This run uses the ASAP7 PDK with modified .lib files. The gates' delay, capacitance and power values were changed, so the results differ from those of the original ASAP7. The other PDK files (.lef, .gds, wire RC) are unchanged.

`src/rtl/mlsu_seq_store_wbuf.sv`:
```
// Sequential-store write buffer: packs MRF beats into a small FIFO, drives AXI W
// with first/middle/last strobes, then waits for the B response and reports completion.
module mlsu_seq_store_wbuf #(
  parameter int BusBits = 512,
  parameter int IdBits  = 1,
  parameter int WBufDep = 2,
  localparam int BusBytes = BusBits / 8
) (
  input  logic                clk_i,
  input  logic                rst_ni,
  input  logic                cmd_valid_i,
  output logic                cmd_ready_o,
  input  logic [7:0]          cmd_len_i,
  input  logic [IdBits-1:0]   cmd_id_i,
  input  logic [BusBytes-1:0] cmd_strb_first_i,
  input  logic [BusBytes-1:0] cmd_strb_last_i,
  input  logic                data_valid_i,
  output logic                data_ready_o,
  input  logic [BusBits-1:0]  data_i,
  output logic                w_valid_o,
  input  logic                w_ready_i,
  output logic [BusBits-1:0]  w_data_o,
  output logic [BusBytes-1:0] w_strb_o,
  output logic                w_last_o,
  input  logic                b_valid_i,
  output logic                b_ready_o,
  input  logic [IdBits-1:0]   b_id_i,
  input  logic [1:0]          b_resp_i,
  output logic                done_valid_o,
  output logic                done_err_o,
  output logic                busy_o
);
  localparam int PtrW = $clog2(WBufDep);
  localparam int CntW = $clog2(WBufDep + 1);

  typedef enum logic [1:0] {IDLE, STREAM, WAIT_B} state_e;
  state_e state, state_nxt;

  logic [7:0]          len;
  logic [IdBits-1:0]   id;
  logic [BusBytes-1:0] strb_first, strb_last;
  logic [8:0]          in_cnt, out_cnt;

  logic [BusBits-1:0]  mem_data [WBufDep];
  logic [BusBytes-1:0] mem_strb [WBufDep];
  logic [WBufDep-1:0]  mem_last;
  logic [PtrW-1:0]     wr_ptr, rd_ptr;
  logic [CntW-1:0]     fifo_cnt;

  logic                cmd_fire, push, pop, b_fire;
  logic [BusBytes-1:0] enq_strb;
  logic                enq_last;
  logic                done_valid, done_err;

  assign cmd_ready_o  = (state == IDLE);
  assign cmd_fire     = cmd_valid_i && cmd_ready_o;
  // Uses only registered state so there is no path from w_ready_i
  assign data_ready_o = (state == STREAM) && (fifo_cnt < CntW'(WBufDep)) && (in_cnt <= {1'b0, len});
  assign push         = data_valid_i && data_ready_o;
  assign w_valid_o    = (fifo_cnt != '0);
  assign pop          = w_valid_o && w_ready_i;
  assign w_data_o     = w_valid_o ? mem_data[rd_ptr] : '0;
  assign w_strb_o     = w_valid_o ? mem_strb[rd_ptr] : '0;
  assign w_last_o     = w_valid_o && mem_last[rd_ptr];
  assign b_ready_o    = (state == WAIT_B);
  assign b_fire       = b_valid_i && b_ready_o;
  assign busy_o       = (state != IDLE);
  assign done_valid_o = done_valid;
  assign done_err_o   = done_err;

  always_comb begin
    enq_strb = '1;
    enq_last = 1'b0;
    if (in_cnt == 9'd0 && len == 8'd0) begin
      enq_strb = strb_first & strb_last;
      enq_last = 1'b1;
    end else if (in_cnt == 9'd0) begin
      enq_strb = strb_first;
    end else if (in_cnt == {1'b0, len}) begin
      enq_strb = strb_last;
      enq_last = 1'b1;
    end
  end

  always_comb begin
    state_nxt = state;
    case (state)
      IDLE:    if (cmd_fire) state_nxt = STREAM;
      STREAM:  if (pop && w_last_o && (out_cnt == {1'b0, len})) state_nxt = WAIT_B;
      WAIT_B:  if (b_fire) state_nxt = IDLE;
      default: state_nxt = IDLE;
    endcase
  end

  always_ff @(posedge clk_i or negedge rst_ni) begin
    if (!rst_ni) begin
      state      <= IDLE;
      len        <= '0;
      id         <= '0;
      strb_first <= '0;
      strb_last  <= '0;
      in_cnt     <= '0;
      out_cnt    <= '0;
      wr_ptr     <= '0;
      rd_ptr     <= '0;
      fifo_cnt   <= '0;
      mem_last   <= '0;
      done_valid <= 1'b0;
      done_err   <= 1'b0;
    end else begin
      state      <= state_nxt;
      done_valid <= b_fire;
      done_err   <= b_fire && ((b_resp_i != 2'b00) || (b_id_i != id));
      if (cmd_fire) begin
        len        <= cmd_len_i;
        id         <= cmd_id_i;
        strb_first <= cmd_strb_first_i;
        strb_last  <= cmd_strb_last_i;
        in_cnt     <= '0;
        out_cnt    <= '0;
      end else begin
        if (push) in_cnt  <= in_cnt + 9'd1;
        if (pop)  out_cnt <= out_cnt + 9'd1;
      end
      if (push) begin
        mem_last[wr_ptr] <= enq_last;
        wr_ptr           <= wr_ptr + 1'b1;
      end
      if (pop) rd_ptr <= rd_ptr + 1'b1;
      case ({push, pop})
        2'b10:   fifo_cnt <= fifo_cnt + 1'b1;
        2'b01:   fifo_cnt <= fifo_cnt - 1'b1;
        default: fifo_cnt <= fifo_cnt;
      endcase
    end
  end

  // Payload storage needs no reset: the pointers and count define validity
  always_ff @(posedge clk_i) begin
    if (push) begin
      mem_data[wr_ptr] <= data_i;
      mem_strb[wr_ptr] <= enq_strb;
    end
  end
endmodule

```
`config.mk`:
```
export PLATFORM = asap7
export DESIGN_NAME = mlsu_seq_store_wbuf
export DESIGN_NICKNAME = d
export VERILOG_FILES = /design/src/rtl/mlsu_seq_store_wbuf.sv
export SDC_FILE = /design/constraint.sdc
export NUM_CORES = 2
export LEC_CHECK = 0
export ABC_AREA = 1
export BUFFER_PORTS_ARGS = -buffer_cell BUFx2_ASAP7_75t_R
export CELL_PAD_IN_SITES_DETAIL_PLACEMENT = 0
export CELL_PAD_IN_SITES_GLOBAL_PLACEMENT = 2
export CORE_MARGIN = 1
export CORE_UTILIZATION = 40
export CORNER = TC
export CTS_CLUSTER_DIAMETER = 25
export DETAILED_ROUTE_END_ITERATION = 7
export GPL_ROUTABILITY_DRIVEN = 0
export GPL_TIMING_DRIVEN = 0
export HOLD_SLACK_MARGIN = 5.0
export PLACE_DENSITY = 0.87
export SYNTH_ARGS = -nofsm -noshare
export SYNTH_HDL_FRONTEND = slang
export SYNTH_SLANG_ARGS = --single-unit
export TC_NLDM_LIB_FILES = /design/modified/asap7sc7p5t_AO_RVT_TT_nldm_211120.lib /design/modified/asap7sc7p5t_INVBUF_RVT_TT_nldm_220122.lib /design/modified/asap7sc7p5t_OA_RVT_TT_nldm_211120.lib /design/modified/asap7sc7p5t_SIMPLE_RVT_TT_nldm_211120.lib /design/modified/asap7sc7p5t_SEQ_RVT_TT_nldm_220123.lib
```
`constraint.sdc`:
```
# times in ps, capacitances in fF
create_clock -name clk_i -period 770 [get_ports clk_i]
set_input_delay 77 -clock clk_i [delete_from_list [all_inputs] [get_ports clk_i]]
set_output_delay 77 -clock clk_i [all_outputs]
set_load 0.5 [all_outputs]
```
`asap7_excerpts/config.mk`:
```
# Excerpt of asap7/config.mk
# The design's config.mk overrides what is set with ?=.
export DONT_USE_CELLS          = *x1p*_ASAP7* *xp*_ASAP7*
export DONT_USE_CELLS          += SDF* ICG*
export PLACE_DENSITY ?= 0.60
export MIN_ROUTING_LAYER       ?= M2
export MIN_CLK_ROUTING_LAYER   ?= M4
export MAX_ROUTING_LAYER       ?= M7
```
`asap7_excerpts/tech.lef`:
```
# Excerpt of asap7/lef/asap7_tech_1x_201209.lef
LAYER M2
  TYPE ROUTING ;
  DIRECTION HORIZONTAL ;
  WIDTH 0.018 ;
  PITCH 0.045 0.036 ;
END M2
LAYER M3
  TYPE ROUTING ;
  DIRECTION VERTICAL ;
  PITCH 0.036 ;
  WIDTH 0.018 ;
END M3
LAYER M4
  TYPE ROUTING ;
  DIRECTION HORIZONTAL ;
  PITCH 0.048 ;
  WIDTH 0.024 ;
END M4
LAYER M5
  TYPE ROUTING ;
  DIRECTION VERTICAL ;
  PITCH 0.048 ;
  WIDTH 0.024 ;
END M5
LAYER M6
  TYPE ROUTING ;
  DIRECTION HORIZONTAL ;
  PITCH 0.064 ;
  WIDTH 0.032 ;
END M6
LAYER M7
  TYPE ROUTING ;
  DIRECTION VERTICAL ;
  PITCH 0.064 ;
  WIDTH 0.032 ;
  TYPE ROUTING ;
  DIRECTION VERTICAL ;
END M7
# Excerpt of asap7/lef/asap7sc7p5t_28_R_1x_220121a.lef
SITE asap7sc7p5t
  CLASS CORE ;
  SIZE 0.054 BY 0.270 ;
END asap7sc7p5t
```
`asap7_excerpts/setRC.tcl`:
```
# Excerpt of asap7/setRC.tcl
# kohm/um and fF/um, for estimates until the routed wires are extracted.
set_layer_rc -layer M2 -resistance 4.62311E-02 -capacitance 1.84542E-01
set_layer_rc -layer M3 -resistance 3.63251E-02 -capacitance 1.53955E-01
set_layer_rc -layer M4 -resistance 2.03083E-02 -capacitance 1.89434E-01
set_layer_rc -layer M5 -resistance 1.93005E-02 -capacitance 1.71593E-01
set_layer_rc -layer M6 -resistance 1.18619E-02 -capacitance 1.76146E-01
set_layer_rc -layer M7 -resistance 1.25311E-02 -capacitance 1.47030E-01
set_wire_rc -signal -resistance 3.23151E-02 -capacitance 1.73323E-01
set_wire_rc -clock -resistance 5.13971E-02 -capacitance 1.44549E-01
```
`asap7_excerpts/modified/cells.lib`:
```
/* modified .lib: these are not the original PDK's values */
/* Excerpt of the modified library that the flow read. Cells: for some kinds of gate, the type with
   the most total area after synthesis. Some cells of the worst setup path after synthesis are
   included. Some of that path's arcs have their delay table, with only the index points near the
   path's slews and loads. Further tables are examples, with their first few index points only.
   Units and nominal conditions, the same in each file, are given once. Other cells, attributes and
   tables are omitted. */
/* /design/modified/asap7sc7p5t_AO_RVT_TT_nldm_211120.lib (modified) */
library (asap7sc7p5t_AO_RVT_TT_nldm_211120) {
  delay_model : table_lookup;
  capacitive_load_unit (1,ff);
  leakage_power_unit : "1pW";
  time_unit : "1ps";
  voltage_unit : "1V";
  nom_voltage : 0.7;
  lu_table_template (delay_template_7x7_x1) {
    variable_1 : input_net_transition;
    variable_2 : total_output_net_capacitance;
  }
  cell (AO21x1_ASAP7_75t_R) {
    area : 0.08748;
    leakage_power () {
      value : 98.2797;
    }
    pin (Y) {
      direction : output;
      function : "(A1 * A2) + (B)";
    }
    pin (A1) {
      direction : input;
      capacitance : 0.550465;
      rise_capacitance : 0.550465;
      fall_capacitance : 0.542004;
    }
    pin (A2) {
      direction : input;
      capacitance : 0.56432;
      rise_capacitance : 0.56432;
      fall_capacitance : 0.563914;
    }
    pin (B) {
      direction : input;
      capacitance : 0.56503;
      rise_capacitance : 0.558865;
      fall_capacitance : 0.56503;
    }
  }
  cell (AOI21x1_ASAP7_75t_R) {
    area : 0.11664;
    pin (Y) {
      direction : output;
      function : "(!A1 * !B) + (!A2 * !B)";
      timing () {
        related_pin : "A2";
        timing_sense : negative_unate;
        timing_type : combinational;
        cell_rise (delay_template_7x7_x1) {
          index_1 ("10, 20, 40");
          index_2 ("2.88, 5.76, 11.52");
          values ( \
            "20.6996, 32.2175, 55.1638", \
            "23.5017, 35.0145, 57.9577", \
            "28.674, 40.5004, 63.4601" \
          );
        }
      }
    }
    pin (A1) {
      direction : input;
      capacitance : 1.10139;
      rise_capacitance : 1.08784;
      fall_capacitance : 1.10139;
    }
    pin (A2) {
      direction : input;
      capacitance : 0.953656;
      rise_capacitance : 0.953656;
      fall_capacitance : 0.95284;
    }
    pin (B) {
      direction : input;
      capacitance : 1.12303;
      rise_capacitance : 1.12303;
      fall_capacitance : 1.12108;
    }
  }
}
/* /design/modified/asap7sc7p5t_INVBUF_RVT_TT_nldm_220122.lib (modified) */
library (asap7sc7p5t_INVBUF_RVT_TT_nldm_211120) {
  lu_table_template (delay_template_7x7_x1) {
    variable_1 : input_net_transition;
    variable_2 : total_output_net_capacitance;
  }
  cell (BUFx2_ASAP7_75t_R) {
    area : 0.0729;
    leakage_power () {
      value : 137.79;
    }
    pin (Y) {
      direction : output;
      function : "A";
    }
    pin (A) {
      direction : input;
      capacitance : 0.699905;
      rise_capacitance : 0.699905;
      fall_capacitance : 0.699841;
    }
  }
  cell (BUFx4f_ASAP7_75t_R) {
    area : 0.11664;
    pin (Y) {
      direction : output;
      function : "A";
      timing () {
        related_pin : "A";
        timing_sense : positive_unate;
        timing_type : combinational;
        cell_rise (delay_template_7x7_x1) {
          index_1 ("5, 10, 20, 40, 80");
          index_2 ("5.76, 11.52, 23.04");
          values ( \
            "14.3957, 18.806, 27.2955", \
            "15.6707, 20.0862, 28.5767", \
            "18.0547, 22.4438, 30.88", \
            "21.8585, 26.3035, 34.8396", \
            "27.0312, 31.4781, 39.9948" \
          );
        }
      }
    }
    pin (A) {
      direction : input;
      capacitance : 1.31549;
      rise_capacitance : 1.31549;
      fall_capacitance : 1.31491;
    }
  }
  cell (INVx1_ASAP7_75t_R) {
    area : 0.04374;
    leakage_power () {
      value : 50.1356;
    }
    pin (Y) {
      direction : output;
      function : "!A";
    }
    pin (A) {
      direction : input;
      capacitance : 0.743914;
      rise_capacitance : 0.743914;
      fall_capacitance : 0.743576;
    }
  }
  cell (INVx2_ASAP7_75t_R) {
    area : 0.05832;
    pin (Y) {
      direction : output;
      function : "!A";
      timing () {
        related_pin : "A";
        timing_sense : negative_unate;
        timing_type : combinational;
        cell_rise (delay_template_7x7_x1) {
          index_1 ("10, 20, 40");
          index_2 ("2.88, 5.76");
          values ( \
            "12.418, 18.8043", \
            "16.4493, 23.0664", \
            "22.2927, 30.8704" \
          );
        }
      }
    }
    pin (A) {
      direction : input;
      capacitance : 1.43137;
      rise_capacitance : 1.43137;
      fall_capacitance : 1.42993;
    }
  }
}
/* /design/modified/asap7sc7p5t_OA_RVT_TT_nldm_211120.lib (modified) */
library (asap7sc7p5t_OA_RVT_TT_nldm_211120) {
  lu_table_template (delay_template_7x7_x1) {
    variable_1 : input_net_transition;
    variable_2 : total_output_net_capacitance;
  }
  power_lut_template (power_template_7x7_x1) {
    variable_1 : input_transition_time;
    variable_2 : total_output_net_capacitance;
  }
  cell (OA211x2_ASAP7_75t_R) {
    area : 0.11664;
    leakage_power () {
      value : 123.588;
    }
    pin (Y) {
      direction : output;
      function : "(A1 * B * C) + (A2 * B * C)";
      timing () {
        related_pin : "A1";
        timing_sense : positive_unate;
        timing_type : combinational;
        cell_rise (delay_template_7x7_x1) {
          index_1 ("5, 10, 20");
          index_2 ("1.44, 2.88");
          values ( \
            "30.4776, 35.3279", \
            "32.1099, 36.9664", \
            "35.6956, 40.5345" \
          );
        }
      }
      internal_power () {
        related_pin : "C";
        when : "(!A1 * A2 * B)";
        rise_power (power_template_7x7_x1) {
          index_1 ("5, 10, 20");
          index_2 ("1.44, 2.88, 5.76");
          values ( \
            "0.266378, 0.275128, 0.286307", \
            "0.263588, 0.272535, 0.284482", \
            "0.261601, 0.269862, 0.281091" \
          );
        }
      }
    }
    pin (A1) {
      direction : input;
      capacitance : 0.473449;
      rise_capacitance : 0.468629;
      fall_capacitance : 0.473449;
    }
    pin (A2) {
      direction : input;
      capacitance : 0.501401;
      rise_capacitance : 0.501151;
      fall_capacitance : 0.501401;
    }
    pin (B) {
      direction : input;
      capacitance : 0.381998;
      rise_capacitance : 0.381998;
      fall_capacitance : 0.375923;
    }
    pin (C) {
      direction : input;
      capacitance : 0.39232;
      rise_capacitance : 0.39232;
      fall_capacitance : 0.38398;
    }
  }
}
/* /design/modified/asap7sc7p5t_SIMPLE_RVT_TT_nldm_211120.lib (modified) */
library (asap7sc7p5t_SIMPLE_RVT_TT_nldm_211120) {
  lu_table_template (delay_template_7x7_x1) {
    variable_1 : input_net_transition;
    variable_2 : total_output_net_capacitance;
  }
  power_lut_template (power_template_7x7_x1) {
    variable_1 : input_transition_time;
    variable_2 : total_output_net_capacitance;
  }
  cell (AND3x1_ASAP7_75t_R) {
    area : 0.08748;
    leakage_power () {
      value : 90.684;
    }
    pin (Y) {
      direction : output;
      function : "(A * B * C)";
      timing () {
        related_pin : "A";
        timing_sense : positive_unate;
        timing_type : combinational;
        cell_rise (delay_template_7x7_x1) {
          index_1 ("5, 10");
          index_2 ("0.72, 1.44");
          values ( \
            "19.7129, 23.117", \
            "20.8791, 24.3258" \
          );
        }
      }
    }
    pin (A) {
      direction : input;
      capacitance : 0.583857;
      rise_capacitance : 0.583211;
      fall_capacitance : 0.583857;
    }
    pin (B) {
      direction : input;
      capacitance : 0.547485;
      rise_capacitance : 0.547485;
      fall_capacitance : 0.53569;
    }
    pin (C) {
      direction : input;
      capacitance : 0.546767;
      rise_capacitance : 0.546767;
      fall_capacitance : 0.533884;
    }
  }
  cell (MAJx2_ASAP7_75t_R) {
    area : 0.13122;
    leakage_power () {
      value : 186.809;
    }
    pin (Y) {
      direction : output;
      function : "(A * B) + (A * C) + (B * C)";
      timing () {
        related_pin : "A";
        timing_sense : positive_unate;
        timing_type : combinational;
        cell_rise (delay_template_7x7_x1) {
          index_1 ("5, 10");
          index_2 ("1.44, 2.88");
          values ( \
            "16.3549, 19.257", \
            "17.4682, 20.3645" \
          );
        }
      }
    }
    pin (A) {
      direction : input;
      capacitance : 0.699213;
      rise_capacitance : 0.698787;
      fall_capacitance : 0.699213;
    }
    pin (B) {
      direction : input;
      capacitance : 1.31942;
      rise_capacitance : 1.30896;
      fall_capacitance : 1.31942;
    }
    pin (C) {
      direction : input;
      capacitance : 1.12204;
      rise_capacitance : 1.12204;
      fall_capacitance : 1.12107;
    }
  }
  cell (NAND2x1_ASAP7_75t_R) {
    area : 0.08748;
    leakage_power () {
      value : 93.0602;
    }
    pin (Y) {
      direction : output;
      function : "(!A) + (!B)";
      timing () {
        related_pin : "A";
        timing_sense : negative_unate;
        timing_type : combinational;
        cell_rise (delay_template_7x7_x1) {
          index_1 ("5, 10, 20, 40");
          index_2 ("0.72, 1.44, 2.88");
          values ( \
            "7.8866, 10.1394, 14.5333", \
            "9.1903, 11.517, 15.8963", \
            "11.9705, 14.2534, 18.687", \
            "16.2119, 19.2434, 24.4304" \
          );
        }
      }
      internal_power () {
        related_pin : "B";
        rise_power (power_template_7x7_x1) {
          index_1 ("5, 10");
          index_2 ("0.72, 1.44");
          values ( \
            "0.389729, 0.405232", \
            "0.374397, 0.386543" \
          );
        }
      }
    }
    pin (A) {
      direction : input;
      capacitance : 1.14861;
      rise_capacitance : 1.14861;
      fall_capacitance : 1.10661;
    }
    pin (B) {
      direction : input;
      capacitance : 1.14878;
      rise_capacitance : 1.14706;
      fall_capacitance : 1.14878;
    }
  }
  cell (NOR2x1_ASAP7_75t_R) {
    area : 0.08748;
    leakage_power () {
      value : 76.3184;
    }
    pin (Y) {
      direction : output;
      function : "(!A * !B)";
      timing () {
        related_pin : "B";
        timing_sense : negative_unate;
        timing_type : combinational;
        cell_fall (delay_template_7x7_x1) {
          index_1 ("20, 40");
          index_2 ("2.88, 5.76");
          values ( \
            "15.6949, 23.1462", \
            "20.7014, 28.7511" \
          );
        }
      }
    }
    pin (A) {
      direction : input;
      capacitance : 1.20163;
      rise_capacitance : 1.15649;
      fall_capacitance : 1.20163;
    }
    pin (B) {
      direction : input;
      capacitance : 1.22062;
      rise_capacitance : 1.22062;
      fall_capacitance : 1.21765;
    }
  }
  cell (OR4x1_ASAP7_75t_R) {
    area : 0.10206;
    pin (Y) {
      direction : output;
      function : "(A) + (B) + (C) + (D)";
      timing () {
        related_pin : "A";
        timing_sense : positive_unate;
        timing_type : combinational;
        cell_rise (delay_template_7x7_x1) {
          index_1 ("10, 20");
          index_2 ("0.72, 1.44");
          values ( \
            "10.3302, 12.405", \
            "12.3123, 14.3883" \
          );
        }
      }
    }
    pin (A) {
      direction : input;
      capacitance : 0.673678;
      rise_capacitance : 0.673678;
      fall_capacitance : 0.669523;
    }
    pin (B) {
      direction : input;
      capacitance : 0.623596;
      rise_capacitance : 0.611414;
      fall_capacitance : 0.623596;
    }
    pin (C) {
      direction : input;
      capacitance : 0.618988;
      rise_capacitance : 0.606843;
      fall_capacitance : 0.618988;
    }
    pin (D) {
      direction : input;
      capacitance : 0.640972;
      rise_capacitance : 0.626915;
      fall_capacitance : 0.640972;
    }
  }
  cell (OR5x1_ASAP7_75t_R) {
    area : 0.11664;
    leakage_power () {
      value : 95.2594;
    }
    pin (Y) {
      direction : output;
      function : "(A) + (B) + (C) + (D) + (E)";
    }
    pin (A) {
      direction : input;
      capacitance : 0.583827;
      rise_capacitance : 0.583827;
      fall_capacitance : 0.582286;
    }
    pin (B) {
      direction : input;
      capacitance : 0.530724;
      rise_capacitance : 0.517716;
      fall_capacitance : 0.530724;
    }
    pin (C) {
      direction : input;
      capacitance : 0.528847;
      rise_capacitance : 0.515466;
      fall_capacitance : 0.528847;
    }
    pin (D) {
      direction : input;
      capacitance : 0.529559;
      rise_capacitance : 0.516456;
      fall_capacitance : 0.529559;
    }
    pin (E) {
      direction : input;
      capacitance : 0.571717;
      rise_capacitance : 0.557665;
      fall_capacitance : 0.571717;
    }
  }
  cell (TIEHIx1_ASAP7_75t_R) {
    area : 0.04374;
    leakage_power () {
      value : 0.911906;
    }
    pin (H) {
      direction : output;
      function : "1";
    }
  }
  cell (XOR2x2_ASAP7_75t_R) {
    area : 0.16038;
    leakage_power () {
      value : 184.257;
    }
    pin (Y) {
      direction : output;
      function : "(A * !B) + (!A * B)";
      timing () {
        related_pin : "A";
        timing_sense : positive_unate;
        timing_type : combinational;
        when : "!B";
        cell_rise (delay_template_7x7_x1) {
          index_1 ("5, 10, 20");
          index_2 ("1.44, 2.88, 5.76");
          values ( \
            "18.3659, 21.4806, 26.8188", \
            "19.3276, 22.4403, 27.7784", \
            "21.111, 24.2091, 29.5286" \
          );
        }
      }
    }
    pin (A) {
      direction : input;
      capacitance : 1.32601;
      rise_capacitance : 1.20837;
      fall_capacitance : 1.32601;
    }
    pin (B) {
      direction : input;
      capacitance : 1.39972;
      rise_capacitance : 1.39972;
      fall_capacitance : 1.38865;
    }
  }
}
/* /design/modified/asap7sc7p5t_SEQ_RVT_TT_nldm_220123.lib (modified) */
library (asap7sc7p5t_SEQ_RVT_TT_nldm_220123) {
  lu_table_template (delay_template_7x7) {
    variable_1 : input_net_transition;
    variable_2 : total_output_net_capacitance;
  }
  power_lut_template (passive_power_template_7x1) {
    variable_1 : input_transition_time;
  }
  cell (DFFASRHQNx1_ASAP7_75t_R) {
    area : 0.37908;
    pin (QN) {
      direction : output;
      function : "IQN";
      timing () {
        related_pin : "CLK";
        timing_sense : non_unate;
        timing_type : rising_edge;
        cell_fall (delay_template_7x7) {
          index_1 ("5, 10");
          index_2 ("2.88, 5.76");
          values ( \
            "48.3956, 58.0646", \
            "49.6407, 59.3096" \
          );
        }
      }
    }
    pin (CLK) {
      direction : input;
      capacitance : 0.490673;
      rise_capacitance : 0.490673;
      fall_capacitance : 0.488762;
    }
    pin (D) {
      direction : input;
      capacitance : 0.59538;
      rise_capacitance : 0.59538;
      fall_capacitance : 0.59228;
    }
    pin (RESETN) {
      direction : input;
      capacitance : 0.784177;
      rise_capacitance : 0.784177;
      fall_capacitance : 0.781563;
    }
    pin (SETN) {
      direction : input;
      capacitance : 1.14422;
      rise_capacitance : 1.14187;
      fall_capacitance : 1.14422;
    }
    ff (IQN,IQNN) {
      clear : "!SETN";
      clocked_on : "CLK";
      next_state : "!D";
      preset : "!RESETN";
    }
  }
  cell (DFFHQNx1_ASAP7_75t_R) {
    area : 0.2916;
    leakage_power () {
      value : 188.384;
    }
    pin (QN) {
      direction : output;
      function : "IQN";
    }
    pin (CLK) {
      direction : input;
      capacitance : 0.50322;
      rise_capacitance : 0.502935;
      fall_capacitance : 0.50322;
      internal_power () {
        when : "(!D * !QN)";
        fall_power (passive_power_template_7x1) {
          index_1 ("5, 10, 20");
          values ( \
            "0.929616, 0.924056, 0.9145" \
          );
        }
      }
    }
    pin (D) {
      direction : input;
      capacitance : 0.592351;
      rise_capacitance : 0.592351;
      fall_capacitance : 0.589048;
    }
    ff (IQN,IQNN) {
      clocked_on : "CLK";
      next_state : "!D";
    }
  }
}
```
Results with the modified .lib:
Word-level counts from Yosys, hierarchy flattened
Memories as Yosys holds them, arrays and structs flattened.
Cells that the tools add are included.
{"block": "word_totals", "register_bits": 165, "latchBits": 0, "ramBits": 1152, "romBits": 0, "inputBits": 658, "out_inout_bits": 584, "word_cells": 84, "n_memories": 2}
{"block": "classes", "n_addsub": 6, "n_mul": 0, "div": 0, "n_lt_le_gt_ge": 5, "n_eq_ne": 10, "shifts": 0, "n_mux": 24, "n_bitwise": 1, "n_reduce_logical": 23}
{"name": "mem_data", "depth": 2, "width": 512, "read_ports": 1, "rd_clocked_by_memory_dff": 0, "write_ports": 1, "line_no": "44", "text": "logic [BusBits-1:0] mem_data [WBufDep];"}
{"name": "mem_strb", "depth": 2, "width": 64, "read_ports": 1, "rd_clocked_by_memory_dff": 0, "write_ports": 1, "line_no": "45", "text": "logic [BusBytes-1:0] mem_strb [WBufDep];"}
{"operator": "two-way mux 512 bit", "count": 1}
{"operator": "two-way mux 64 bit", "count": 4}
{"operator": "bitwise AND 64 bit", "count": 1}
{"operator": "two-way mux 9 bit", "count": 4}
{"operator": "adder 9 x 1 -> 9 bit, second input constant", "count": 2}
{"operator": "== test 9 x 8 -> 1 bit", "count": 2}
{"operator": "logical AND 1 bit", "count": 12}
{"operator": "nonzero test 2 bit", "count": 6}
{"operator": "less-or-equal comparator 9 x 8 -> 1 bit", "count": 1}
{"operator": "zero test 9 bit", "count": 1}
{"operator": "zero test 8 bit", "count": 1}
{"operator": "two-way mux 1 bit", "count": 8}
{"operator": "two-way mux 2 bit", "count": 3}
{"operator": "!= test 2 x 1 -> 1 bit, second input constant", "count": 3}
{"operator": "case mux 2 bit (3 select lines)", "count": 1}
{"operator": "== test 2 x 1 -> 1 bit, second input constant", "count": 2}
{"operator": "== test 2 bit, second input constant", "count": 2}
{"operator": "< comparator 1 x 2 -> 1 bit, second input constant", "count": 2}
{"operator": "case mux 2 bit (2 select lines)", "count": 1}
{"operator": "AND reduction 3 bit", "count": 1}
{"operator": "adder 1 bit, second input constant", "count": 2}
{"operator": "adder 2 x 1 -> 2 bit, second input constant", "count": 1}
{"operator": "bitwise mux 2 bit", "count": 1}
{"operator": "zero test 2 bit", "count": 1}
{"operator": "other kinds (6)", "count": 6}

Depth between registers and ports, before layout
{"block": "depth", "ltp_word": 7, "mapped_depth": 14, "ltp_nobuf": 11}

Least setup slack after synthesis
No wires, ideal clock.
{"block": "synth_path", "kind": "flip-flop to flip-flop", "from": "reg in_cnt[7]", "to": "mem mem_data[0][482]", "setup_time_ps": 13.8, "t_arrival_ps": 294.8, "required_time_ps": 756.2, "slack_ps": 461.3, "stages_incl_launch_ff": 14, "path_buffers": 4, "period_less_slack_ps": 308.7, "cell_sequence": "DFFASRHQNx1 > INVx2 > NOR2x1 > OR3x1 > NOR2x1 > AOI21x1 > AOI21x1 > BUFx3 > OR4x1 > BUFx5 > BUFx4f > BUFx4f > NAND2x1 > NAND2x1"}
{"block": "synth_between", "elab_chain_cells": 5}
{"element": "start: declaration", "line_no": "42", "text": "logic [8:0] in_cnt, out_cnt;"}
{"element": "start signal: assignment", "line_no": "122", "text": "if (push) in_cnt <= in_cnt + 9'd1;"}
{"element": "less-or-equal comparator 9 x 8 -> 1 bit", "line_no": "58", "text": "assign data_ready_o = (state == STREAM) && (fifo_cnt < CntW'(WBufDep)) && (in_cnt <= {1'b0, len});"}
{"element": "logical AND 1 bit", "line_no": "58"}
{"element": "logical AND 1 bit", "line_no": "59", "text": "assign push = data_valid_i && data_ready_o;"}
{"element": "two-way mux 1 bit", "line_no": "140", "text": "if (push) begin"}
{"element": "two-way mux 1 bit (implied by the code)", "line_no": "141", "text": "mem_data[wr_ptr] <= data_i;"}
{"element": "end: declaration", "line_no": "44"}
No other way between the ends.

Worst setup path in the final report
{"block": "layout_path", "from": "reg rd_ptr", "to": "out w_data_o[414]"}
{"block": "layout_between", "elab_chain_cells": 2}
{"element": "start: declaration", "line_no": "47", "text": "logic [PtrW-1:0] wr_ptr, rd_ptr;"}
{"element": "start signal: assignment", "line_no": "129", "text": "if (pop) rd_ptr <= rd_ptr + 1'b1;"}
{"element": "memory read (2 x 512 bit)"}
{"element": "two-way mux 512 bit", "line_no": "62", "text": "assign w_data_o = w_valid_o ? mem_data[rd_ptr] : '0;"}
{"element": "end: declaration", "line_no": "22", "text": "output logic [BusBits-1:0] w_data_o,"}
No other way between the ends.

Cells and area after synthesis, for the excerpt's cell types
{"cell": "DFFHQNx1", "count": 1152, "area_um2": 335.923}
{"cell": "NAND2x1", "count": 2927, "area_um2": 256.054}
{"cell": "OA211x2", "count": 578, "area_um2": 67.418}
{"cell": "DFFASRHQNx1", "count": 165, "area_um2": 62.548}
{"cell": "INVx1", "count": 1187, "area_um2": 51.919}
{"cell": "BUFx2", "count": 472, "area_um2": 34.409}
{"cell": "NOR2x1", "count": 155, "area_um2": 13.559}
{"cell": "AO21x1", "count": 144, "area_um2": 12.597}
{"cell": "XOR2x2", "count": 14, "area_um2": 2.245}
{"cell": "BUFx4f", "count": 10, "area_um2": 1.166}
{"cell": "AND3x1", "count": 11, "area_um2": 0.962}
{"cell": "AOI21x1", "count": 7, "area_um2": 0.816}
{"cell": "OR5x1", "count": 7, "area_um2": 0.816}
{"cell": "OR4x1", "count": 4, "area_um2": 0.408}
{"cell": "INVx2", "count": 3, "area_um2": 0.175}
{"cell": "MAJx2", "count": 1, "area_um2": 0.131}
{"cell": "TIEHIx1", "count": 1, "area_um2": 0.044}
{"cell": "other types (19)", "count": 1413, "area_um2": 213.962}
{"cell": "all cells", "count": 8251, "area_um2": 1055.155}

Worst setup path after synthesis, arc by arc
No wires, ideal clock.
{"block": "synth_path_start", "kind": "flip-flop to flip-flop", "launch_clock_arrival_ps": 0.0}
{"cell": "DFFASRHQNx1", "pins": "CLK->QN", "edge_in_out": "rise->fall", "in_slew_ps": 0.0, "fanout": 4, "output_load_fF": 3.81, "arc_delay_ps": 50.3, "out_arrival_ps": 50.3}
{"cell": "INVx2", "pins": "A->Y", "edge_in_out": "fall->rise", "in_slew_ps": 31.7, "fanout": 3, "output_load_fF": 4.08, "arc_delay_ps": 23.1, "out_arrival_ps": 73.4}
{"cell": "NOR2x1", "pins": "B->Y", "edge_in_out": "rise->fall", "in_slew_ps": 27.8, "fanout": 3, "output_load_fF": 3.38, "arc_delay_ps": 19.0, "out_arrival_ps": 92.3}
{"cell": "OR3x1", "pins": "B->Y", "edge_in_out": "fall->fall", "in_slew_ps": 26.1, "fanout": 1, "output_load_fF": 1.22, "arc_delay_ps": 23.7, "out_arrival_ps": 116.0}
{"cell": "NOR2x1", "pins": "B->Y", "edge_in_out": "fall->rise", "in_slew_ps": 10.6, "fanout": 3, "output_load_fF": 2.78, "arc_delay_ps": 14.4, "out_arrival_ps": 130.4}
{"cell": "AOI21x1", "pins": "A1->Y", "edge_in_out": "rise->fall", "in_slew_ps": 22.4, "fanout": 2, "output_load_fF": 2.10, "arc_delay_ps": 18.0, "out_arrival_ps": 148.4}
{"cell": "AOI21x1", "pins": "A2->Y", "edge_in_out": "fall->rise", "in_slew_ps": 21.8, "fanout": 3, "output_load_fF": 3.08, "arc_delay_ps": 24.8, "out_arrival_ps": 173.1}
{"cell": "BUFx3", "pins": "A->Y", "edge_in_out": "rise->rise", "in_slew_ps": 37.7, "fanout": 10, "output_load_fF": 6.74, "arc_delay_ps": 24.1, "out_arrival_ps": 197.3}
{"cell": "OR4x1", "pins": "A->Y", "edge_in_out": "rise->rise", "in_slew_ps": 17.8, "fanout": 1, "output_load_fF": 0.83, "arc_delay_ps": 12.2, "out_arrival_ps": 209.4}
{"cell": "BUFx5", "pins": "A->Y", "edge_in_out": "rise->rise", "in_slew_ps": 7.6, "fanout": 10, "output_load_fF": 11.99, "arc_delay_ps": 21.8, "out_arrival_ps": 231.3}
{"cell": "BUFx4f", "pins": "A->Y", "edge_in_out": "rise->rise", "in_slew_ps": 19.8, "fanout": 10, "output_load_fF": 11.98, "arc_delay_ps": 22.7, "out_arrival_ps": 254.0}
{"cell": "BUFx4f", "pins": "A->Y", "edge_in_out": "rise->rise", "in_slew_ps": 22.0, "fanout": 10, "output_load_fF": 11.47, "arc_delay_ps": 22.8, "out_arrival_ps": 276.8}
{"cell": "NAND2x1", "pins": "B->Y", "edge_in_out": "rise->fall", "in_slew_ps": 21.3, "fanout": 1, "output_load_fF": 1.11, "arc_delay_ps": 9.1, "out_arrival_ps": 285.9}
{"cell": "NAND2x1", "pins": "A->Y", "edge_in_out": "fall->rise", "in_slew_ps": 10.4, "fanout": 1, "output_load_fF": 0.59, "arc_delay_ps": 8.9, "out_arrival_ps": 294.8}
{"block": "synth_path_end", "t_arrival_ps": 294.8, "required_time_ps": 756.2, "slack_ps": 461.3}

Results with the modified .lib:
==> results.cfg <==
[run_status]
run_status = finished, final reports clean

[sta]
finalCritPeriodShare = 0.5623
post-route-min-period_ps = 433.0
setup_viol = 0
finalHoldViolCount = 0
grt_setup_unrepaired = no
final-max-slew-violation-count = 0
setup_total_negative_slack_ps = 0
timing_worst_slew_pin_value_ps = 123.8
maxClockFrequency_mhz = 2310
layout_setup_ws_ps = 337.0
timing.clock.skew_ps = 12.00
relSlewSlack = 0.6130

[grt]
overflow = 0
global_route.usage.total = 0.1341
grt_pass1_wl_mm = 46.25
first_global_vias = 71659
maximum_number_of_pins_on_one_net_before_global_route_repair = 73

[clock_tree]
ctsResizeCount = 0
clock_sink_count = 1317
tritoncts = built
htree_num_levels = 3
numCtsBuffers = 66
worst_skew_pair.late_latency_ps = 80
clock_tree.root_cell = BUFx16f_ASAP7_75t_R
cts.path.max_buffers = 3
clk_transition_reported_paths_ps = 15

[logic_synthesis]
synth-async-reset-ratio = 0.1253
postSynthRegisterBits = 1317
cells_after_synth = 8251
ys_warn_count = 1
netlist.top_cell.by_area = DFFHQNx1_ASAP7_75t_R
synth_top_area_share = 0.3184
avgSynthCellArea_um2 = 0.1279
ys_top_cells_by_area = DFFHQNx1_ASAP7_75t_R 32%, NAND2x1_ASAP7_75t_R 24%, NAND3x1_ASAP7_75t_R 18%
synth.distinct_cells = 36
synthesis.area_um2 = 1055
synth_common_cells = 2927 x NAND2x1_ASAP7_75t_R, 1187 x INVx1_ASAP7_75t_R, 1165 x NAND3x1_ASAP7_75t_R
synth_most_common_cell = NAND2x1_ASAP7_75t_R
synth_ff_type = DFFHQNx1_ASAP7_75t_R
synth_sequential_area_ratio = 0.3776

[min_path]
min_delay_startpoint = data_i[453]
hold_path_end = mem_data[0][453]
timing.hold.worst_path_depth = 3
hp-class = in -> reg

[worst_setup_path]
reg2reg_slack_ps = 352
worst_setup_path_start_kind = flip-flop
reg2reg_depth = 12
timing.critical_path.to_type = output port
regToRegEndpoint = mem_data[0][277]
worst-setup-path-type = reg -> out
timing.rr.start = in_cnt[0]
timing.critical_path.required_ps = 693
worst_ep_arrival_time_ps = 356
path_max_fanout = 10

[power_and_ir_drop]
powerDensity_nw_per_um2 = 15660
max-vdd-ir-drop_v = 0.004211
report.power.total_mw = 19.63
leakage_nw = 881.2

[floorplan]
ios = 1242
floorplan.initialDensity = 0.4031
chipHeight_um = 53.36
die-area_um2 = 2847
die_x_um = 53.36
coreArea_um2 = 2618
rows = 189

[route]
avg_vias_per_cell = 7.157
drt_drc_violations_left = 0
route.final.wire_length_mm = 33.04
detailroute.via_count = 78684
detailedRoute.firstPassIterationCount = 6
drt.antenna.violating_nets = 0
post_drt_wl_per_cell_um = 3.006
drt-initial-drc-count = 1485

[placed_design]
dp.final_hpwl_mm = 25.50
place_worst_setup_slack_ps = 355.6
place.port_buffers = 1241
place_area_um2 = 1170

[finish]
areaGrowthSynthToFinish_pct = 18.80
nNetsFinal = 11038
design_area_um2 = 1254
post_route_cells_drive_above_1_share = 0.3119
final_core_util = 0.4788
insertedDiodeCount = 0

[flow_run]
drv_cap = 0
==> worst max-delay path by stage <==
stage	start	to	slack [ps]	cells after the start
floorplan	in_cnt[7]	mem_data[0][482]	461	13
global placement	in_cnt[0]	mem_data[0][354]	357	12
detailed placement	in_cnt[0]	mem_data[0][359]	356	12
CTS	fifo_cnt[1]	w_data_o[276]	306	6
global route	fifo_cnt[1]	w_data_o[276]	304	6
finish	rd_ptr	w_data_o[414]	337	6
==> layout by cell type (no fill, tap or decap), types with 2 or more instances in the layout <==
cell                        n
BUFx24_ASAP7_75t_R         62
OR5x1_ASAP7_75t_R           7
BUFx4_ASAP7_75t_R           3
OA211x2_ASAP7_75t_R       578
INVx1_ASAP7_75t_R        1190
BUFx3_ASAP7_75t_R         138
INVx2_ASAP7_75t_R           4
OR3x1_ASAP7_75t_R           9
BUFx10_ASAP7_75t_R          3
DFFHQNx1_ASAP7_75t_R     1152
BUFx4f_ASAP7_75t_R         10
OA21x2_ASAP7_75t_R          3
CKINVDCx8_ASAP7_75t_R       2
AND2x2_ASAP7_75t_R          7
XOR2x2_ASAP7_75t_R         14
BUFx8_ASAP7_75t_R           6
NOR3x1_ASAP7_75t_R          2
AOI22x1_ASAP7_75t_R        64
INVx3_ASAP7_75t_R           4
BUFx2_ASAP7_75t_R        2378
BUFx6f_ASAP7_75t_R         10
DFFASRHQNx1_ASAP7_75t_R   165
NAND2x1_ASAP7_75t_R      2927
BUFx16f_ASAP7_75t_R        13
AND5x1_ASAP7_75t_R          2
AO21x1_ASAP7_75t_R        144
NOR2x1_ASAP7_75t_R        155
AOI21x1_ASAP7_75t_R         7
TIEHIx1_ASAP7_75t_R       165
BUFx5_ASAP7_75t_R           3
NAND3x1_ASAP7_75t_R      1165
XNOR2x2_ASAP7_75t_R         8
OR4x1_ASAP7_75t_R           4
AND3x1_ASAP7_75t_R         11
==> area by class of cell <==
type	instances	area, um^2
clock inverter	12	1.618
tie	165	7.217
sequential	1317	398.5
fill	13397	1364
buffer	628	48.70
tap	569	16.59
timing repair buffer	1897	139.0
inverter	1190	52.09
multi-input combinational	5115	555.8
clock buffer	101	33.91
==> timing repair <==
| action | in CTS | in global routing |
|---|---|---|
| endpoints found under the hold margin | 1126 | 0 |
| setup buffers | 0 | 0 |
| hold buffers | 654 | 0 |
==> stage by stage <==
stage | hold slack [ps] | instances
2_1_floorplan | 45.76 | 8415
3_3_place_gp | 49.81 | 10225
3_5_place_dp | 50.96 | 10227
4_1_cts | 5.165 | 10994
5_1_grt | 14.51 | 10994
6_report | 21.11 | 10994
==> critical path: stages (launching register included) <==
cell	delay [ps]
DFFASRHQNx1_ASAP7_75t_R	49
BUFx2_ASAP7_75t_R	38
BUFx2_ASAP7_75t_R	41
BUFx2_ASAP7_75t_R	39
BUFx2_ASAP7_75t_R	33
OA211x2_ASAP7_75t_R	42
BUFx2_ASAP7_75t_R	16
==> state kept, by name (all words and copies together) (netlist names) <==
name	cells
done_err_o	1
mem_data	1024
strb_first	64
id	1
len	8
rd_ptr	1
wr_ptr	1
strb_last	64
mem_last	2
in_cnt	9
out_cnt	9
done_valid_o	1
mem_strb	128
fifo_cnt	2
state	2
==> metal layers <==
metal / part of all wire / GRT usage / wire [um] / vias to the layer above
M6: 0.00039 / 0 / 13 / 2
M2: 0.36 / 0.2919 / 11770 / 43323
M4: 0.13 / 0.06255 / 4357 / 931
M7: 0.000091 / 0 / 3 / -
M1: - / - / - / 29739
M5: 0.053 / 0.04199 / 1735 / 11
M3: 0.46 / 0.2622 / 15170 / 4678
==> where the power goes <==
group,internal [mW],leakage [nW],switching [mW]
clock,1.14,55.9,0.809
combinational,5.22,586,5.61
sequential,6.24,239,0.610
total,12.6,881,7.03
==> cell families after synthesis <==
family | count (synthesis) | share of synthesized area
compound gates | 799 | 0.08621
xor+xnor | 22 | 0.003344
fa+ha+maj | 1 | 0.0001244
buf+inv | 1818 | 0.09552
flops | 1317 | 0.3776
other cells | 1 | 0.00004145
simple gates | 4293 | 0.4371
(Power assumes the default switching activity.)
